$ cat src/rtl/mod15_cmd_sequencer.sv
// Buffers LOAD/COUNT commands in a small FIFO and replays each one cycle-accurately
// onto the load/mode/data pins of a downstream mod-15 counter.
module mod15_cmd_sequencer #(
  parameter int DEPTH = 4,
  parameter int LEN_W = 8
) (
  input  logic                     clk,
  input  logic                     rst,
  input  logic                     cmd_valid,
  output logic                     cmd_ready,
  input  logic [1:0]               cmd_op,
  input  logic [3:0]               cmd_data,
  input  logic [LEN_W-1:0]         cmd_len,
  output logic                     load,
  output logic                     mode,
  output logic [3:0]               data,
  output logic                     busy,
  output logic                     done,
  output logic                     err,
  output logic [$clog2(DEPTH):0]   fifo_level
);

  localparam int AW = $clog2(DEPTH);
  localparam int EW = 2 + 4 + LEN_W;
  localparam logic [AW:0] FULL = (AW+1)'(DEPTH);

  localparam logic [1:0] S_IDLE  = 2'd0;
  localparam logic [1:0] S_LOAD  = 2'd1;
  localparam logic [1:0] S_COUNT = 2'd2;
  localparam logic [1:0] S_ERR   = 2'd3;

  logic [EW-1:0]    mem [DEPTH];
  logic [AW-1:0]    wr_ptr;
  logic [AW-1:0]    rd_ptr;
  logic [AW:0]      level;
  logic             push_d;
  logic [1:0]       state;
  logic [LEN_W-1:0] cnt;

  logic             push;
  logic             pop;
  logic             avail;
  logic             last;
  logic [1:0]       h_op;
  logic [3:0]       h_data;
  logic [LEN_W-1:0] h_len;
  logic [LEN_W-1:0] h_last;

  assign cmd_ready  = (level != FULL);
  assign push       = cmd_valid && cmd_ready;
  assign fifo_level = level;
  assign busy       = (state != S_IDLE) || (level != '0);

  // The entry written on the previous edge is not yet eligible, which gives the
  // two-edge accept-to-drive latency; older entries sit ahead of it in order.
  assign avail = push_d ? (level > (AW+1)'(1)) : (level != '0);
  assign last  = (state == S_LOAD) || (state == S_ERR) ||
                 ((state == S_COUNT) && (cnt == '0));
  assign pop   = avail && ((state == S_IDLE) || last);

  assign {h_op, h_data, h_len} = mem[rd_ptr];
  assign h_last = (h_len == '0) ? '0 : h_len - 1'b1;

  always_ff @(posedge clk) begin
    if (push) mem[wr_ptr] <= {cmd_op, cmd_data, cmd_len};
  end

  always_ff @(posedge clk or posedge rst) begin
    if (rst) begin
      wr_ptr <= '0;
      rd_ptr <= '0;
      level  <= '0;
      push_d <= 1'b0;
    end else begin
      push_d <= push;
      if (push) wr_ptr <= wr_ptr + 1'b1;
      if (pop)  rd_ptr <= rd_ptr + 1'b1;
      if (push && !pop)      level <= level + 1'b1;
      else if (!push && pop) level <= level - 1'b1;
    end
  end

  always_ff @(posedge clk or posedge rst) begin
    if (rst) begin
      state <= S_IDLE;
      cnt   <= '0;
      load  <= 1'b0;
      mode  <= 1'b1;
      data  <= 4'd0;
      done  <= 1'b0;
      err   <= 1'b0;
    end else begin
      load <= 1'b0;
      done <= 1'b0;
      err  <= 1'b0;
      if (pop) begin
        case (h_op)
          2'b00: begin
            if (h_data != 4'hF) begin
              state <= S_LOAD;
              load  <= 1'b1;
              data  <= h_data;
              done  <= 1'b1;
            end else begin
              state <= S_ERR;
              err   <= 1'b1;
            end
          end
          2'b01, 2'b10: begin
            state <= S_COUNT;
            mode  <= (h_op == 2'b01);
            cnt   <= h_last;
            done  <= (h_last == '0);
          end
          default: begin
            state <= S_ERR;
            err   <= 1'b1;
          end
        endcase
      end else if ((state == S_COUNT) && (cnt != '0)) begin
        cnt  <= cnt - 1'b1;
        done <= (cnt == LEN_W'(1));
      end else if (last) begin
        state <= S_IDLE;
      end
    end
  end

endmodule
$ cat config.mk
export PLATFORM = asap7
export DESIGN_NAME = mod15_cmd_sequencer
export DESIGN_NICKNAME = d
export VERILOG_FILES = /design/src/rtl/mod15_cmd_sequencer.sv
export SDC_FILE = /design/constraint.sdc
export NUM_CORES = 1
export LEC_CHECK = 0
export ABC_AREA = 0
export BUFFER_PORTS_ARGS = -buffer_cell BUFx2_ASAP7_75t_R
export CORE_UTILIZATION = 45
export CORNER = TC
export CTS_CLUSTER_SIZE = 10
export DETAILED_ROUTE_END_ITERATION = 8
export GPL_TIMING_DRIVEN = 0
export PLACE_DENSITY = 0.6
export SYNTH_ARGS = -nofsm -noshare
export SYNTH_HDL_FRONTEND = slang
export SYNTH_SLANG_ARGS = --single-unit
$ cat constraint.sdc
# times in ps, capacitances in fF
create_clock -name clk -period 1000 [get_ports clk]
set_clock_uncertainty 20 [all_clocks]
set_input_delay 200 -clock clk [delete_from_list [all_inputs] [get_ports clk]]
set_output_delay 200 -clock clk [all_outputs]
set_load 3 [all_outputs]
After elaboration in Yosys (flattened, before gate mapping)
Memories as Yosys holds them, arrays and structs flattened.
Cells that the tools add are included.
{ "op_classes": {"reduce_logical": 28, "eq_ne": 10, "order_cmp": 1, "add_sub_neg": 6, "muxes": 23} }
{ "op_table": {"columns": ["op", "count"], "rows": [
  ["8-bit 2-to-1 mux", 4],
  ["8-bit zero test", 3],
  ["8-bit by 1-bit subtractor with 8-bit output (second input constant)", 2],
  ["1-bit 2-to-1 mux", 10],
  ["8-bit by 1-bit equality test with 1-bit output (second input constant)", 1],
  ["2-bit 2-to-1 mux", 4],
  ["2-bit nonzero test", 4],
  ["8-bit nonzero test", 1],
  ["2-bit equality test (second input constant)", 3],
  ["1-bit logical AND", 6],
  ["3-bit 2-to-1 mux", 2],
  ["2-bit AND reduction", 3],
  ["2-bit by 1-bit adder with 2-bit output (second input constant)", 2],
  ["2-bit by 1-bit equality test with 1-bit output (second input constant)", 2],
  ["2-bit zero test", 2],
  ["1-bit logical OR", 4],
  ["4-bit inequality test (second input constant)", 1],
  ["1-bit case mux with 2 select lines", 2],
  ["2-bit case mux with 2 select lines", 1],
  ["3-bit by 1-bit adder with 3-bit output (second input constant)", 1],
  ["3-bit by 1-bit greater-than comparator with 1-bit output (second input constant)", 1],
  ["3-bit inequality test (second input constant)", 1],
  ["3-bit AND reduction", 1],
  ["3-bit nonzero test", 1],
  ["other kinds (5)", 6]
]} }
{ "totals": {"input_bits": 17, "wordCells": 80, "mem_count": 1, "ram_bits": 56, "out_inout_bits": 13, "reg_bits": 26} }
{ "memory_table": {"columns": ["memory", "depth", "width", "rd", "rd_ports_with_merged_regs", "write_ports", "line", "rtl"], "rows": [
  ["mem", 4, 14, 1, 0, 1, "32", "logic [EW-1:0] mem [DEPTH];"]
]} }

Depth between registers and ports, before layout
Gate-level depths: netlist (run 1).
{ "depth": {"ltp_word": 8, "ltp_mapped": 9, "mapped_depth_nobuf": 6} }

Worst setup path after synthesis (run 1)
Ideal clock, no wire load.
{ "synth_timing": {"kind": "input-to-reg", "start": "input cmd_valid", "end": "memory mem[0][0] in the netlist's numbering", "arrival_time_ps": 367.4, "slack_ps": 592.5, "n_path_buf": 2, "path_stages": 6, "setup_ps": 20.1, "t_required_ps": 959.9, "path_cell_list": "OAI21x1 INVx1 AND3x1 BUFx2 BUFx2 AO21x1"} }
{ "synth_between": {"elab_chain_cells": 3} }
{ "synth_rtl": {"columns": ["element", "line", "rtl"], "rows": [
  ["from (decl)", "9", "input logic cmd_valid,"],
  ["1-bit logical AND", "50", "assign push = cmd_valid && cmd_ready;"],
  ["net push", "40", "logic push;"],
  ["1-bit 2-to-1 mux", "65", "if (push) mem[wr_ptr] <= {cmd_op, cmd_data, cmd_len};"],
  ["1-bit 2-to-1 mux (not written as such)", "65", null],
  ["to (decl)", "32", null]
]} }
The timed path passes the listed nets, and every way through them passes these cells.

Final worst setup path (run 1)
{ "layout_timing": {"start": "register level[1] (netlist: fifo_level[1])", "end": "output busy"} }
{ "layout_between": {"elab_chain_cells": 2} }
{ "layout_rtl": {"columns": ["element", "line", "rtl"], "rows": [
  ["from (decl)", "35", "logic [AW:0] level;"],
  ["from (signal assigned)", "78", "if (push && !pop) level <= level + 1'b1;"],
  ["from (signal assigned)", "79", "else if (!push && pop) level <= level - 1'b1;"],
  ["3-bit nonzero test", "52", "assign busy = (state != S_IDLE) || (level != '0);"],
  ["1-bit logical OR", "52", null],
  ["to (decl)", "17", "output logic busy,"]
]} }
No other way between the ends.

==> results.json, run 1 <==
{
  "port_buffers": 29,
  "syn_avg_cell_area_um2": 0.134,
  "clk_latency_ps": 65,
  "final-seq-area_um2": 26.2,
  "max_freq_ghz": 2.26,
  "async_flop_share_pct": 31.7,
  "critPathMaxFanout": 6,
  "grt_max_degree": 27,
  "cp_top_family": "flip-flops",
  "synth_seq_area_share_pct": 41.2,
  "instances_no_fill": 629,
  "overflow": 0,
  "worst-path-buf-inv": 2,
  "ys_warn_count": 1,
  "worstSetupPathType": "reg2out",
  "multiInputGateArea_um2": 32.6,
  "cts_root_buf": "BUFx4",
  "path_clk_slew_ps": 25,
  "mostFrequentLayoutCell": "NOR2x1",
  "start_kind": "flop",
  "cts_made_buffers": 9,
  "holdBufCountCts": 0,
  "vias": 4277,
  "ant_nets": 0,
  "core_um2": 137,
  "avgRoutedWirePerCell_um": 1.91,
  "slew_viol_final": 0,
  "netlist_instances": 473,
  "fill_cells": 763,
  "most-common-layout-cells": "66 x NOR2x1, 62 x AO21x1, 57 x BUFx2",
  "dp_hpwl_um": 871,
  "finalSetupViolCount": 0,
  "fp.dieW_um": 13.9,
  "max_slew.worst_pin.slew_ps": 226,
  "synth_area_um2": 63.5,
  "ys_ff_latch": 82,
  "startpoint": "fifo_level[1]$_DFFE_PP0P_",
  "viasPerCell": 6.80,
  "ir_drop_uv": 2590,
  "grt_pass1_vias": 3925,
  "cts_tree": "done",
  "nets": 555,
  "p_leak_uw": 0.0514,
  "slowest_delay_ps": 80,
  "antennaDiodeCount": 0,
  "post_cts_resized": 0,
  "period_needed_ps": 442,
  "grt_pass1_wl_um": 1920,
  "dp.cells": 613,
  "min_path_type": "reg2reg",
  "crit_chain": "AND5x1 > INVx1 > BUFx2",
  "cp.arrival_ps": 222,
  "tns_ps": 0,
  "drcViolationCount": 0,
  "clockBufferDepth": 2,
  "critPathRequiredTime_ps": 780,
  "die_area_um2": 193,
  "period_share_pct": 44.2,
  "grt_usage_pct": 7.91,
  "io_pins": 30,
  "die_height_um": 13.9,
  "drtPass1Iterations": 3,
  "drive_above_1_share_pct": 28.9,
  "outcome": "complete, no violations",
  "cts_num_sinks": 82,
  "synth-main-ff-cell": "DFFHQNx1",
  "area_growth_pct": 11.8,
  "first_iter_violations": 58,
  "relSlewSlack_pct": 29.3,
  "crit_slowest_cell": "DFFASRHQNx1",
  "p_per_area_nw_per_um2": 9170,
  "hold_violations": 0,
  "fp-row-count": 43,
  "place_area_um2": 69.2,
  "min_from": "data[2]$_DFFE_PP0P_",
  "rsz0062_at_grt": "false",
  "post_cts.repair.setup_buffers": 0,
  "yosysUniqueCellTypes": 38,
  "post-route-cell-area_um2": 71.0,
  "ctsHtreeMaxLevel": 3,
  "timing.rr.start": "rd_ptr[0]$_DFFE_PP0P_",
  "wl_um": 1200,
  "initial_core_util_pct": 46.2,
  "place.gp.congestion": 0.567,
  "drv_cap": 0,
  "end_kind": "output port"
}
[cells by family after synthesis]
logic type	count (synthesis)	share of synthesized area [%]
simple gates	160	22.9
compound gates	140	26.0
flops	82	41.2
buf+inv	80	7.30
xor+xnor	10	2.53
other cells	1	0.0689
[cell type report]
| cell class | count | area share, % |
|---|---|---|
| repair buffers | 29 | 2.98 |
| well taps | 86 | 3.53 |
| flip-flops and latches | 82 | 36.9 |
| clock inverters | 1 | 0.103 |
| inverters | 53 | 3.27 |
| plain buffers | 27 | 3.27 |
| tie cells | 26 | 1.60 |
| multi-input cells | 310 | 45.9 |
| clock buffers | 15 | 2.42 |
[metal layers]
metal / global-route usage (%) / routed length (µm) / vias to the layer above
M7: 0 / 0 / -
M6: 0 / 0 / 0
M5: 2.95 / 35 / 0
M4: 1.99 / 77 / 27
M3: 15.0 / 565 / 172
M2: 18.9 / 522 / 2376
M1: - / - / 1702
[power by group]
part | internal [µW] | switching, µW | total [µW]
Combinational | 179 | 188 | 367
Sequential | 180 | 40.4 | 221
Clock | 31.4 | 32.2 | 63.6
[state kept, by name, summed over array words and instances, names as in the netlist]
name / cells
rd_ptr: 2
err: 1
wr_ptr: 2
load: 1
push_d: 1
mem: 56
fifo_level: 3
mode: 1
cnt: 8
state: 2
done: 1
data: 4
[worst paths after layout]
kind	cells after the start	to	slack [ps]
worst max-delay path	3	busy	558
worst min-delay path	1	data[2]$_DFFE_PP0P_	38
worst max register to register	7	cnt[3]$_DFFE_PP0P_	614
worst min register to register	1	data[2]$_DFFE_PP0P_	38
max in group asynchronous	2	mode$_DFFE_PP1P_	705
min in group asynchronous	2	data[2]$_DFFE_PP0P_	167
[per-stage QoR]
stage | hold WS [ps] | total power [µW] | setup slack (ps) | util, %
finish | 37.9 | 651 | 558 | 51.7
global route | 39.7 | 678 | 546 | 51.7
CTS | 37.7 | 653 | 555 | 51.7
detailed placement | 38.6 | 591 | 541 | 50.4
global placement | 37.7 | 589 | 542 | 50.4
floorplan | 36.1 | 545 | 592 | -
[worst reg2reg max path: stages, from the launching register on]
cell and delay [ps]:
DFFASRHQNx1 66, INVx1 26, BUFx2 40, OA211x2 47, OR4x1 49, OR4x2 60, OA211x2 42, AO221x1 31
[Yosys cell counts (2+ instances only)]
library cell | instances | share of area [%]
NOR2x1 | 66 | 9.1
OA211x2 | 30 | 5.5
OR2x2 | 8 | 1.1
DFFHQNx1 | 56 | 26
OR3x1 | 6 | 0.83
DFFASRHQNx1 | 26 | 16
AOI22x1 | 2 | 0.46
OA31x2 | 3 | 1.0
NAND2x1 | 31 | 4.3
NOR3x1 | 3 | 0.76
AOI21x1 | 12 | 2.2
BUFx2 | 23 | 2.6
AO32x1 | 2 | 0.37
AND4x1 | 4 | 0.64
AO211x2 | 8 | 2.9
OAI21x1 | 5 | 0.92
BUFx6f | 2 | 0.46
INVx1 | 53 | 3.7
XNOR2x2 | 8 | 2.0
AND3x1 | 12 | 1.7
OR4x1 | 6 | 0.96
AO21x1 | 62 | 8.5
OAI22x1 | 3 | 0.69
AO31x2 | 2 | 0.73
AO221x1 | 4 | 0.92
XOR2x2 | 2 | 0.51
AND2x2 | 20 | 2.8
OA22x2 | 2 | 0.46
AOI211x1 | 3 | 0.83
Power figures use the tool's default switching activity.
==> run 2: changes to the inputs <==
--- a/config.mk
+++ b/config.mk
@@ -5,14 +5,14 @@
 export SDC_FILE = /design/constraint.sdc
 export NUM_CORES = 1
 export LEC_CHECK = 0
-export ABC_AREA = 0
+export ABC_AREA = 1
 export BUFFER_PORTS_ARGS = -buffer_cell BUFx2_ASAP7_75t_R
 export CORE_UTILIZATION = 45
 export CORNER = TC
 export CTS_CLUSTER_SIZE = 10
 export DETAILED_ROUTE_END_ITERATION = 8
 export GPL_TIMING_DRIVEN = 0
-export PLACE_DENSITY = 0.6
+export PLACE_DENSITY = 0.62
 export SYNTH_ARGS = -nofsm -noshare
 export SYNTH_HDL_FRONTEND = slang
 export SYNTH_SLANG_ARGS = --single-unit
==> constraint.sdc (replaced) <==
# times in ps, capacitances in fF
create_clock -name clk -period 380 [get_ports clk]
set_clock_uncertainty 20 [all_clocks]
set_input_delay 76 -clock clk [delete_from_list [all_inputs] [get_ports clk]]
set_output_delay 76 -clock clk [all_outputs]
set_load 3 [all_outputs]
==> run 2 against run 1 <==
Die area rose by 2.3%; global-route usage barely moved; worst hold slack got worse by 25 ps; first-iteration DRC count rose by 3.4%; via count fell by 2.7%; synthesized cell count rose by 1.5%; sequential power rose to 2.6 times the previous value; largest cell class unchanged; count of clock-buffer cells in the layout fell by 3; register-to-register slack got worse by 600 ps; total power rose to 2.8 times the previous value; utilization rose by 0.23 points; design area rose by 4.2%.
==> results.json, run 2 <==
{
  "outcome": "complete, no violations",
  "mostFrequentLayoutCell": "NOR2x1",
  "netlist_instances": 480,
  "drtPass1Iterations": 3,
  "drv_cap": 0,
  "port_buffers": 29,
  "synth_area_um2": 65.2,
  "ys_ff_latch": 82,
  "path_clk_slew_ps": 27,
  "slew_viol_final": 0,
  "critPathRequiredTime_ps": 408,
  "antennaDiodeCount": 0,
  "cts_root_buf": "BUFx4",
  "timing.rr.start": "rd_ptr[1]$_DFFE_PP0P_",
  "drive_above_1_share_pct": 27.3,
  "async_flop_share_pct": 31.7,
  "yosysTopAreaCell": "DFFHQNx1",
  "period_needed_ps": 367,
  "max_freq_ghz": 2.73,
  "max_slew.worst_pin.slew_ps": 226,
  "cts_made_buffers": 9,
  "holdWs_ps": 13.0,
  "yosysUniqueCellTypes": 35,
  "viasPerCell": 6.45,
  "start_kind": "flop",
  "finalPower_uw": 1840,
  "ir_drop_uv": 5080,
  "most-common-layout-cells": "98 x NOR2x1, 56 x DFFHQNx1, 46 x NAND2x1",
  "ctsHtreeMaxLevel": 3,
  "nets": 569,
  "finalSetupViolCount": 0,
  "clk_latency_ps": 66,
  "ant_nets": 0,
  "holdBufCountCts": 0,
  "wl_um": 1210,
  "regMostFlops": "mem",
  "fp-row-count": 44,
  "vias": 4160,
  "place.gp.congestion": 0.537,
  "cts_num_sinks": 82,
  "end_kind": "flop",
  "grt_pass1_vias": 3842,
  "critPathMaxFanout": 10,
  "relSlewSlack_pct": 29.4,
  "tns_ps": 0,
  "worstSetupPathType": "reg2reg",
  "synth_top_area_share_pct": 25.0,
  "grt_max_degree": 27,
  "yosys-top-cells-area": "DFFHQNx1 25%, DFFASRHQNx1 15%, NOR2x1 13%",
  "overflow": 0,
  "cp.arrival_ps": 394,
  "period_share_pct": 96.5,
  "synth_common_cells": "99 x NOR2x1, 56 x DFFHQNx1, 46 x NAND2x1",
  "p_leak_uw": 0.0551,
  "ys_warn_count": 1,
  "min_path_type": "in2reg",
  "synth-main-ff-cell": "DFFHQNx1",
  "die_area_um2": 197,
  "hold_violations": 0,
  "largest_register_ffs": 56,
  "initial_core_util_pct": 45.8,
  "area_growth_pct": 13.4,
  "synth_seq_area_share_pct": 40.2,
  "clockBufferDepth": 2,
  "grt_pass1_wl_um": 1920,
  "p_per_area_nw_per_um2": 24900,
  "drcViolationCount": 0,
  "grt_usage_pct": 7.95,
  "first_iter_violations": 60,
  "r2r_setup_slack_ps": 13,
  "r2r_end": "cnt[6]$_DFFE_PP0P_",
  "hold_depth": 2,
  "reg.largest.list": "mem: 56 flops, cnt: 8 flops, data: 4 flops",
  "dp_hpwl_um": 876,
  "min_from": "cmd_data[3]",
  "post-route-cell-area_um2": 74.0,
  "place_area_um2": 71.0,
  "syn_avg_cell_area_um2": 0.136,
  "cts_tree": "done",
  "rsz0062_at_grt": "true",
  "hold_path_end": "mem[2][11]$_DFFE_PP_",
  "io_pins": 30,
  "avgRoutedWirePerCell_um": 1.87,
  "fp.dieW_um": 14.0,
  "core_um2": 142,
  "synth.most_common_cell": "NOR2x1",
  "die_height_um": 14.0,
  "worst_r2r_path_depth": 10
}
run 2: changes by cell type after synthesis, moves of 13 or more:
cell,delta
OA21x2,+33
NAND2x1,+15
OAI21x1,+39
BUFx2,-17
INVx1,-23
AO21x1,-23
OA211x2,-30
NOR2x1,+33
AND2x2,-13
run 2: worst max-delay path by stage:
stage | endpoint | cells after the start | slack (ps) | from
final | cnt[6]$_DFFE_PP0P_ | 10 | 13 | rd_ptr[1]$_DFFE_PP0P_
after global routing | done$_DFF_PP0_ | 12 | -2 | rd_ptr[1]$_DFFE_PP0P_
after CTS | cnt[1]$_DFFE_PP0P_ | 11 | 0.5 | rd_ptr[1]$_DFFE_PP0P_
after detailed placement | cnt[2]$_DFFE_PP0P_ | 11 | 4 | rd_ptr[1]$_DFFE_PP0P_
after global placement | cnt[2]$_DFFE_PP0P_ | 11 | 1 | rd_ptr[1]$_DFFE_PP0P_
after floorplan | cnt[2]$_DFFE_PP0P_ | 11 | 36 | rd_ptr[1]$_DFFE_PP0P_
run 2: cell families (layout without fill, tap and decap cells):
kind of cell	after synthesis	count (layout)	synth area share (%)
AOI/OAI and AO/OA	143	143	23.8
xor gates and xnor gates	12	12	2.95
buffers and inverters	62	114	7.11
DFF	82	82	40.2
other	1	26	0.0671
and+or+nand+nor	180	180	26.0
run 2: where the power goes:
part	leakage (µW)	internal (µW)	switching, µW
Sequential	0.0173	472	112
Clock	0.00303	105	95.1
Combinational	0.0348	470	589
Total	0.0551	1050	796
run 2: metal layers:
| layer | GRT usage, % | up-vias | wire, µm |
|---|---|---|---|
| M4 | 1.87 | 27 | 59 |
| M6 | 0 | 0 | 0 |
| M2 | 18.1 | 2306 | 518 |
| M1 | - | 1680 | - |
| M3 | 15.8 | 147 | 598 |
| M5 | 2.84 | 0 | 33 |
| M7 | 0 | - | 0 |
run 2: what timing repair did:
item | in CTS | in global routing
setup buffers | 0 | 7
hold endpoints to repair | 0 | 0
setup endpoints to repair | 1 | 9
pin swaps | 1 | 1
resized for setup | 0 | 1
run 2: area by class of cell:
type / instances / area (µm²)
Inverter: 38 / 1.84
Tap cell: 88 / 2.57
Multi-Input combinational cell: 335 / 34.4
Tie cell: 26 / 1.14
Timing Repair Buffer: 36 / 2.78
Sequential cell: 82 / 26.2
Buffer: 24 / 2.80
Clock inverter: 4 / 0.335
Clock buffer: 12 / 1.91
Fill cell: 760 / 68.5
run 2: worst max-delay path, stage by stage, from the launching register on:
cell,delay [ps]
DFFASRHQNx1,85
BUFx6f,36
OAI21x1,17
AOI21x1,13
NOR2x1,24
OAI21x1,23
AOI21x1,35
NOR2x2,23
BUFx6f,26
AO21x1,26
OAI21x1,12
run 2: through the flow:
step	setup slack [ps]	instances	utilization [%]
4_1_cts	0.528	638	51.4
2_1_floorplan	35.5	505	-
3_5_place_dp	3.57	622	49.8
5_1_grt	-1.53	645	51.9
6_report	13.1	645	51.9
3_3_place_gp	1.12	622	49.8
